### src/rtl/skinny_sbox_layer_dom1_serial.sv
// Byte-serial first-order DOM-masked SKINNY 8-bit S-box layer over a 128-bit two-share state.
// Optional: define SKINNY_SHARE_CLEAR_EN to wipe shares and refresh r_q on the output handshake.

module skinny_sbox8_dom1_non_pipelined #(
  parameter int unsigned SBOX_LAT = 4
) (
  input  logic       clk,
  input  logic       rst,
  input  logic [7:0] si0,
  input  logic [7:0] si1,
  input  logic [7:0] r,
  output logic [7:0] so0,
  output logic [7:0] so1
);

  function automatic logic [7:0] perm(input logic [7:0] x);
    return {x[2], x[1], x[7], x[6], x[4], x[0], x[3], x[5]};
  endfunction

  function automatic logic [7:0] swap12(input logic [7:0] x);
    return {x[7:3], x[1], x[2], x[0]};
  endfunction

  logic [7:0] x0 [5];
  logic [7:0] x1 [5];

  assign x0[0] = si0;
  assign x1[0] = si1;

  // Each round: two NOR gates (bits 7|6 -> 4, 3|2 -> 0) as DOM ANDs of inverted inputs.
  // Rounds are registered while the next capture is still ahead, so the core settles in
  // exactly SBOX_LAT cycles; the layer's capture register closes the last round.
  for (genvar k = 0; k < 4; k++) begin : g_round
    logic [1:0] u0, u1, v0, v1, rb;
    logic [1:0] in0, in1, cr0, cr1;
    logic [1:0] z0, z1;
    logic [7:0] m0, m1;

    assign u0  = ~{x0[k][7], x0[k][3]};
    assign u1  = {x1[k][7], x1[k][3]};
    assign v0  = ~{x0[k][6], x0[k][2]};
    assign v1  = {x1[k][6], x1[k][2]};
    assign rb  = r[2*k +: 2];
    assign in0 = u0 & v0;
    assign in1 = u1 & v1;
    assign cr0 = (u0 & v1) ^ rb;
    assign cr1 = (u1 & v0) ^ rb;

    if (k + 1 < SBOX_LAT) begin : g_reg
      logic [1:0] in0_q, in1_q, cr0_q, cr1_q;
      always_ff @(posedge clk) begin
        if (rst) begin
          in0_q <= '0;
          in1_q <= '0;
          cr0_q <= '0;
          cr1_q <= '0;
        end else begin
          in0_q <= in0;
          in1_q <= in1;
          cr0_q <= cr0;
          cr1_q <= cr1;
        end
      end
      assign z0 = in0_q ^ cr0_q;
      assign z1 = in1_q ^ cr1_q;
    end else begin : g_comb
      assign z0 = in0 ^ cr0;
      assign z1 = in1 ^ cr1;
    end

    assign m0 = x0[k] ^ {3'b000, z0[1], 3'b000, z0[0]};
    assign m1 = x1[k] ^ {3'b000, z1[1], 3'b000, z1[0]};

    if (k < 3) begin : g_perm
      assign x0[k+1] = perm(m0);
      assign x1[k+1] = perm(m1);
    end else begin : g_swap
      assign x0[k+1] = swap12(m0);
      assign x1[k+1] = swap12(m1);
    end
  end

  assign so0 = x0[4];
  assign so1 = x1[4];

endmodule

module skinny_sbox_layer_dom1_serial #(
  parameter int unsigned SBOX_LAT = 4
) (
  input  logic         clk,
  input  logic         rst,
  input  logic         in_valid,
  output logic         in_ready,
  input  logic [127:0] s0_in,
  input  logic [127:0] s1_in,
  input  logic [7:0]   rnd,
  output logic         rnd_req,
  output logic         out_valid,
  input  logic         out_ready,
  output logic [127:0] s0_out,
  output logic [127:0] s1_out
);

  typedef enum logic [1:0] {StIdle, StRun, StDone} state_e;

  localparam logic [3:0] LatLast = 4'(SBOX_LAT - 1);

  state_e       state_q, state_d;
  logic [127:0] sh0_q, sh0_d, sh1_q, sh1_d;
  logic [7:0]   r_q, r_d;
  logic [3:0]   byte_cnt_q, byte_cnt_d;
  logic [3:0]   lat_cnt_q, lat_cnt_d;
  logic [7:0]   so0, so1;

  skinny_sbox8_dom1_non_pipelined #(
    .SBOX_LAT(SBOX_LAT)
  ) u_sbox (
    .clk(clk),
    .rst(rst),
    .si0(sh0_q[127:120]),
    .si1(sh1_q[127:120]),
    .r  (r_q),
    .so0(so0),
    .so1(so1)
  );

  always_comb begin
    state_d    = state_q;
    sh0_d      = sh0_q;
    sh1_d      = sh1_q;
    r_d        = r_q;
    byte_cnt_d = byte_cnt_q;
    lat_cnt_d  = lat_cnt_q;
    in_ready   = 1'b0;
    out_valid  = 1'b0;
    rnd_req    = 1'b0;
    unique case (state_q)
      StIdle: begin
        in_ready = 1'b1;
        if (in_valid) begin
          sh0_d      = s0_in;
          sh1_d      = s1_in;
          r_d        = rnd;
          rnd_req    = 1'b1;
          byte_cnt_d = '0;
          lat_cnt_d  = '0;
          state_d    = StRun;
        end
      end
      StRun: begin
        lat_cnt_d = lat_cnt_q + 4'd1;
        if (lat_cnt_q == LatLast) begin
          // Rotate left by a byte: after 16 captures the cell order is restored.
          sh0_d     = {sh0_q[119:0], so0};
          sh1_d     = {sh1_q[119:0], so1};
          lat_cnt_d = '0;
          if (byte_cnt_q == 4'd15) begin
            state_d = StDone;
          end else begin
            byte_cnt_d = byte_cnt_q + 4'd1;
            r_d        = rnd;
            rnd_req    = 1'b1;
          end
        end
      end
      StDone: begin
        out_valid = 1'b1;
        if (out_ready) begin
          state_d = StIdle;
`ifdef SKINNY_SHARE_CLEAR_EN
          sh0_d   = '0;
          sh1_d   = '0;
          r_d     = rnd;
          rnd_req = 1'b1;
`else
          sh0_d   = sh0_q;
          sh1_d   = sh1_q;
`endif
        end
      end
      default: state_d = StIdle;
    endcase
  end

  always_ff @(posedge clk) begin
    if (rst) begin
      state_q    <= StIdle;
      sh0_q      <= '0;
      sh1_q      <= '0;
      r_q        <= '0;
      byte_cnt_q <= '0;
      lat_cnt_q  <= '0;
    end else begin
      state_q    <= state_d;
      sh0_q      <= sh0_d;
      sh1_q      <= sh1_d;
      r_q        <= r_d;
      byte_cnt_q <= byte_cnt_d;
      lat_cnt_q  <= lat_cnt_d;
    end
  end

  // Gated so intermediate shares never leave the block.
  assign s0_out = out_valid ? sh0_q : '0;
  assign s1_out = out_valid ? sh1_q : '0;

endmodule

### config.mk
export PLATFORM = ihp-sg13g2
export DESIGN_NAME = skinny_sbox_layer_dom1_serial
export DESIGN_NICKNAME = d
export VERILOG_FILES = /design/src/rtl/skinny_sbox_layer_dom1_serial.sv
export SDC_FILE = /design/constraint.sdc
export NUM_CORES = 1
export LEC_CHECK = 0
export BUFFER_PORTS_ARGS = -buffer_cell sg13g2_buf_2
export CORE_UTILIZATION = 49
export CTS_BUF_LIST = sg13g2_buf_8 sg13g2_buf_16
export CTS_CLUSTER_SIZE = 7
export DETAILED_ROUTE_END_ITERATION = 16
export HOLD_SLACK_MARGIN = 0.03
export PLACE_DENSITY = 0.79
export SYNTH_ARGS = -nofsm -noshare
export SYNTH_HDL_FRONTEND = slang
export SYNTH_SLANG_ARGS = --single-unit
### constraint.sdc
create_clock -name clk -period 1.2 [get_ports clk]
set_input_delay 0.18 -clock clk [delete_from_list [all_inputs] [get_ports clk]]
set_output_delay 0.18 -clock clk [all_outputs]
set_load 0.02 [all_outputs]
==> flow_metrics.tcl, run 1 <==
set metrics [dict create \
    synth.distinct_cells 32 \
    final_cells 3011 \
    die_area_um2 82920 \
    numCtsBuffers 52 \
    drt_drc_violations_left 0 \
    metal4_wirelength_um 6334 \
    crit_path_start "state_q[1]" \
    cts-root-to-sink-buffers 3 \
    timing.max_cap.violations 0 \
    vias 17450 \
    postSynthRegisterBits 298 \
    grt_pass1_wl_um 133400 \
    final_slew_violations 0 \
    clk_transition_reported_paths_ps 30 \
    layout-drive-gt1-share_pct 36.13 \
    drt_pass1_iterations 4 \
    layout_worst_path_cycle_share_pct 116.2 \
    number_of_max_fanout_violations_in_the_final_report 0 \
    final_period_minus_worst_setup_slack_ps 1395 \
    wl_per_cell_um 31.68 \
    synth.cell_area_um2 31350 \
    placed_cells_incl_taps 2909 \
    ctsRootBufferMaster "sg13g2_buf_8" \
    finalWeightedCongestion 0.6117 \
    grt_util_all_layers_pct 13.94 \
    cellPowerDensity_nw_per_um2 563.0 \
    ir_worst_vdd_v 0.02480 \
    r2r-start "state_q[1]" \
    max-slew-margin-rel_pct 88.27 \
    nFillCells 2403 \
    detail_route.wirelength.metal2_um 49790 \
    postPlaceCellArea_um2 39650 \
    io_buffers 526 \
    p_leak_nw 1523 \
    initial_standard_cell_utilization_of_the_core_pct 49.78 \
    final_net_count 3275 \
    yosysSeqAreaShare_pct 46.56 \
    i_o_pin_total 527 \
    hold_path_startpoint "rnd[0]" \
    r2r_cells 10 \
    die_outline_height_um 288.0 \
    cts_tree "done" \
    critPathKind "flip-flop to output pin" \
    detail_route.wirelength_um 95390 \
    cp.required_ps 1020 \
    failed_checks "setup timing" \
    place_hpwl_um 72120 \
    clock_latency_ps 320 \
    via_cell_ratio 5.795 \
    post_place_setup_slack_ps -96.31 \
    start_kind "flip-flop" \
    metal3_length_um 39210 \
    max_clock_freq_mhz 717.0 \
    max_slew.worst_pin.slew_ps 294.0 \
    cts.sinks 298 \
    design.core.area_um2 62990 \
    regToRegSetupSlack_ps -170 \
    floorplan.die.width_um 288.0 \
    detail-route-antenna-nets 0 \
    end_kind "output pin" \
    critical_path_peak_fanout 6 \
    nWellTaps 0 \
    timing.clock.skew_ps 14.39 \
    drt-initial-drc-count 1386 \
    antenna_found_initial 0 \
    post_synth_inst_count 1933 \
    yosys_warnings 1 \
    grt-ovfl-total 0 \
    unrepaired_setup_endpoints_after_global_routing "true" \
    final_cell_mix "sg13g2_nand2_1 (500), sg13g2_buf_2 (435), sg13g2_tiehi (298), sg13g2_dfrbpq_1 (296), sg13g2_a21o_1 (243)" \
    final_critical_path_setup_slack_ps -194.7 \
    grt_start_max_net_pins 9 \
    setup_viol_count_final 522 \
    floorplan.rows 66 \
    outcome "finished with violations" \
    h-tree-depth 3 \
    antennaDiodeCount 0 \
    worstSetupEndpoint "s1_out[13]" \
    worst_reg2reg_endpoint "sh1_q[21]" \
    layout_commonest_cell "sg13g2_nand2_1" \
    finish.instance_area_um2 47550 \
    timing.critical_path.arrival_ps 1210 \
    layout-area-overhead-vs-synth_pct 51.67 \
    timing.hold.worst.class "input port to flip-flop" \
    final_hold_viol_count 0 \
    syn_avg_cell_area_um2 16.22 \
    first_global_vias 17570 \
]
-- routing by layer --
layer | vias up | share of wire, % | track usage, %
Metal5 | - | 0.053 | 0
Metal3 | 766 | 41 | 21.24
Metal1 | 8464 | - | -
Metal4 | 9 | 6.6 | 1.073
Metal2 | 8211 | 52 | 34.88
-- state kept, by name (all words and copies together) (netlist names) --
register / count
sh0_q: 128
sh1_q: 128
r_q: 8
u_sbox.g_round.g_reg.cr0_q: 6
u_sbox.g_round.g_reg.cr1_q: 6
u_sbox.g_round.g_reg.in0_q: 6
u_sbox.g_round.g_reg.in1_q: 6
byte_cnt_q: 4
lat_cnt_q: 4
state_q: 2
-- cell families after synthesis --
kind of cell           synth area share [%]
XOR/XNOR                              1.991
multiplexers                         0.1736
buffers and inverters                 7.789
AO/OA/AOI/OAI                         21.15
other                               0.02315
flip-flops                            46.56
AND/OR/NAND/NOR                       22.31
-- layout make-up --
cell class / count / area (µm²) / area share [%]
clock buffers: 58 / 2413 / 5.075
flip-flops and latches: 298 / 14600 / 30.71
tie cells: 298 / 2163 / 4.548
repair buffers: 895 / 13710 / 28.83
multi-input cells: 1452 / 14600 / 30.71
inverters: 10 / 59.88 / 0.1259
-- worst max-delay path: stages, from the launching register on --
cell,delay (ps)
sg13g2_dfrbpq_2,180
sg13g2_nor2b_2,170
sg13g2_buf_8,150
sg13g2_buf_16,100
sg13g2_buf_8,70
sg13g2_and2_1,120
sg13g2_buf_8,100
-- how the worst min path moves through the flow --
stage | depth (start not counted) | slack (ps) | end
6_report | 3 | 70 | r_q[0]
5_1_grt | 3 | 40 | r_q[0]
4_1_cts | 3 | 30 | r_q[0]
3_5_place_dp | 2 | 300 | sh0_q[6]
3_3_place_gp | 2 | 290 | sh0_q[6]
2_1_floorplan | 2 | 270 | sh0_q[1]
-- timing repair --
item | 4_1_cts | 5_1_grt
endpoints found under the setup margin | 496 | 527
pin swaps | 9 | 1
hold endpoints to repair | 6 | 0
gates resized for setup | 346 | 148
hold buffers | 6 | 0
setup buffers | 29 | 9
-- metrics by stage --
stage	hold slack (ps)	setup TNS (ps)	power [mW]	utilization, %
final	68.07	-60490	26.77	75.49
after global routing	42.93	-94870	27.36	75.49
after CTS	31.48	-51990	26.62	73.03
after detailed placement	296.1	-6131	16.80	62.95
after global placement	289.9	-1057	16.73	62.94
after floorplan	271.4	-1063	15.76	-
-- power by group --
part | switching [mW] | total (mW) | internal [mW]
logic | 1.39 | 2.74 | 1.35
clock network | 3.19 | 9.57 | 6.38
registers | 0.338 | 14.5 | 14.1
-- Yosys cell counts, drive strengths merged --
master,n,share of area [%]
nand2,506,12
dfrbpq,298,47
and2,267,7.7
a21oi,263,10
a21o,244,9.9
buf,172,7.6
nor2,34,0.82
xnor2,31,1.4
nand2b,16,0.46
o21ai,15,0.43
nand3,12,0.35
xor2,12,0.56
a22oi,11,0.38
inv,10,0.17
nor3,9,0.26
nor2b,8,0.23
nand4,7,0.24
or2,4,0.12
mux2,3,0.17
nand3b,3,0.12
or4,3,0.14
a221oi,1,0.046
and3,1,0.041
and4,1,0.046
or3,1,0.041
tiehi,1,0.023
Power figures use the tool's default switching activity.
==> inputs of run 2 (changes only) <==
--- a/config.mk
+++ b/config.mk
@@ -6,12 +6,14 @@
 export NUM_CORES = 1
 export LEC_CHECK = 0
 export BUFFER_PORTS_ARGS = -buffer_cell sg13g2_buf_2
+export CORE_ASPECT_RATIO = 0.9
 export CORE_UTILIZATION = 49
 export CTS_BUF_LIST = sg13g2_buf_8 sg13g2_buf_16
 export CTS_CLUSTER_SIZE = 7
 export DETAILED_ROUTE_END_ITERATION = 16
 export HOLD_SLACK_MARGIN = 0.03
 export PLACE_DENSITY = 0.79
+export SETUP_SLACK_MARGIN = 0.05
 export SYNTH_ARGS = -nofsm -noshare
 export SYNTH_HDL_FRONTEND = slang
 export SYNTH_SLANG_ARGS = --single-unit
==> run 2 against run 1 <==
Critical endpoint is now sh0_q[45]. Hold slack improved by 4.3 ps. Critical path depth grew 5. Sequential power barely moved. Core utilization down 1.1 points. Die area about the same. Cell count fell by 0.66%. The flow still finishes with violations (setup timing). Largest power group unchanged. Sequential share of layout area grew 0.31 points. Critical path type is now flip-flop to flip-flop.
==> flow_metrics.tcl, run 2 (synthesis results as in run 1) <==
set metrics [dict create \
    place_hpwl_um 71450 \
    max_slew.worst_pin.slew_ps 379.4 \
    drt-initial-drc-count 1251 \
    die_area_um2 82940 \
    first_global_vias 17240 \
    detail-route-antenna-nets 0 \
    start_kind "flip-flop" \
    grt_util_all_layers_pct 13.51 \
    ir_worst_vdd_v 0.01639 \
    outcome "finished with violations" \
    max_clock_freq_mhz 683.2 \
    grt-ovfl-total 0 \
    switching_power_as_a_share_of_total_power_pct 18.23 \
    cp.required_ps 1400 \
    initial_standard_cell_utilization_of_the_core_pct 49.51 \
    final_critical_path_setup_slack_ps -263.8 \
    max-slew-margin-rel_pct 84.87 \
    antennaDiodeCount 0 \
    critical_path_peak_fanout 8 \
    failed_checks "setup timing" \
    clock_latency_ps 320 \
    finalWeightedCongestion 0.6149 \
    vias 17170 \
    p_leak_nw 1555 \
    final_util_pct 74.35 \
    cts-root-to-sink-buffers 3 \
    p_switching_mw 4.846 \
    final_net_count 3255 \
    grt_start_max_net_pins 9 \
    clkPwrFrac_pct 35.9 \
    layout-area-overhead-vs-synth_pct 50.17 \
    combPwrFrac_pct 9.7 \
    die_outline_height_um 275.0 \
    layout_commonest_cell "sg13g2_nand2_1" \
    seqPwrFrac_pct 54.4 \
    final_period_minus_worst_setup_slack_ps 1464 \
    number_of_max_fanout_violations_in_the_final_report 0 \
    grt_pass1_wl_um 130900 \
    layout-drive-gt1-share_pct 35.71 \
    end_kind "flip-flop" \
    unrepaired_setup_endpoints_after_global_routing "true" \
    critPathKind "flip-flop to flip-flop" \
    via_cell_ratio 5.740 \
    i_o_pin_total 527 \
    floorplan.rows 63 \
    setup_viol_count_final 528 \
    post_place_setup_slack_ps -306.7 \
    timing.max_cap.violations 0 \
    clk_transition_reported_paths_ps 30 \
    floorplan.die.width_um 301.6 \
    numCtsBuffers 52 \
    wl_per_cell_um 30.93 \
    drt_pass1_iterations 4 \
    design.core.area_um2 63330 \
    timing.critical_path.arrival_ps 1660 \
    ctsRootBufferMaster "sg13g2_buf_8" \
    detail_route.wirelength_um 92520 \
    antenna_found_initial 0 \
    cts.sinks 298 \
    timing.clock.skew_ps 13.22 \
    final_slew_violations 0 \
    cts_tree "done" \
    io_buffers 526 \
    layout_worst_path_cycle_share_pct 122.0 \
    timing.hold.worst.class "input port to flip-flop" \
    h-tree-depth 3 \
    final_hold_viol_count 0 \
    cellPowerDensity_nw_per_um2 564.5 \
    nWellTaps 0 \
    internal_power_mw 21.73 \
    drt_drc_violations_left 0 \
    final_cell_mix "sg13g2_nand2_1 (500), sg13g2_buf_2 (430), sg13g2_tiehi (298), sg13g2_dfrbpq_1 (295), sg13g2_buf_8 (269)" \
    biggestRegsByFlops "sh0_q x128, sh1_q x128, r_q x8" \
]
[run 2: power groups by stage]
stage	logic, mW	clock network (mW)	registers (mW)
2_1_floorplan	1.39	0	14.4
3_5_place_dp	2.20	0	14.5
4_1_cts	2.31	9.54	14.4
3_3_place_gp	2.13	0	14.5
6_report	2.58	9.55	14.5
5_1_grt	2.79	9.90	14.5
[run 2: area by class of cell]
| class | count | area [µm²] |
|---|---|---|
| fill | 2523 | 16240 |
| clock buffer | 58 | 2413 |
| tie | 298 | 2163 |
| timing repair buffer | 875 | 13280 |
| sequential | 298 | 14600 |
| inverter | 10 | 59.88 |
| multi-input combinational | 1452 | 14570 |
[run 2: final timing paths]
check,startpoint,slack [ps],cells past startpoint,end
worst max-delay path,state_q[1],-260,11,sh0_q[45]
worst min-delay path,rnd[7],70,3,r_q[7]
worst max register to register,state_q[1],-260,11,sh0_q[45]
worst min register to register,sh0_q[66],320,1,sh0_q[66]
[run 2: routing by layer]
layer / vias to the layer above / wire length, µm / track usage (%)
Metal1: 8434 / - / -
Metal2: 8082 / 49000 / 33.76
Metal3: 649 / 38760 / 20.86
Metal4: 4 / 4720 / 0.6002
Metal5: - / 41 / 0
[run 2: worst max-delay path, cell delays in order (launching register included)]
cell             delay, ps
sg13g2_dfrbpq_2        200
sg13g2_buf_1            80
sg13g2_buf_8            80
sg13g2_buf_8            70
sg13g2_buf_2            80
sg13g2_or2_1           120
sg13g2_a21o_2          210
sg13g2_buf_8           130
sg13g2_buf_8            90
sg13g2_buf_2            80
sg13g2_a21oi_1         110
sg13g2_a21o_1          110
[run 2: timing repair]
| item | CTS | global route |
|---|---|---|
| setup buffers | 18 | 13 |
| resized for setup | 278 | 223 |
| hold buffers | 2 | 0 |
| hold endpoints to repair | 2 | 0 |
| pin swaps | 11 | 0 |
| setup endpoints to repair | 519 | 529 |
| cloned | 0 | 0 |
[run 2: stage by stage]
step                      instance area [µm²]  TNS (ps)  instances  total power, mW  hold slack, ps
after floorplan                         33510     -1063       2230            15.76           271.4
after global placement                  39450     -8130       2897            16.67           293.9
after detailed placement                39490    -28390       2902            16.75           310.8
after CTS                               44810    -81880       2980            26.29           32.54
after global routing                    47080   -127050       2991            27.18           50.65
final                                   47080    -96880       2991            26.58           72.38
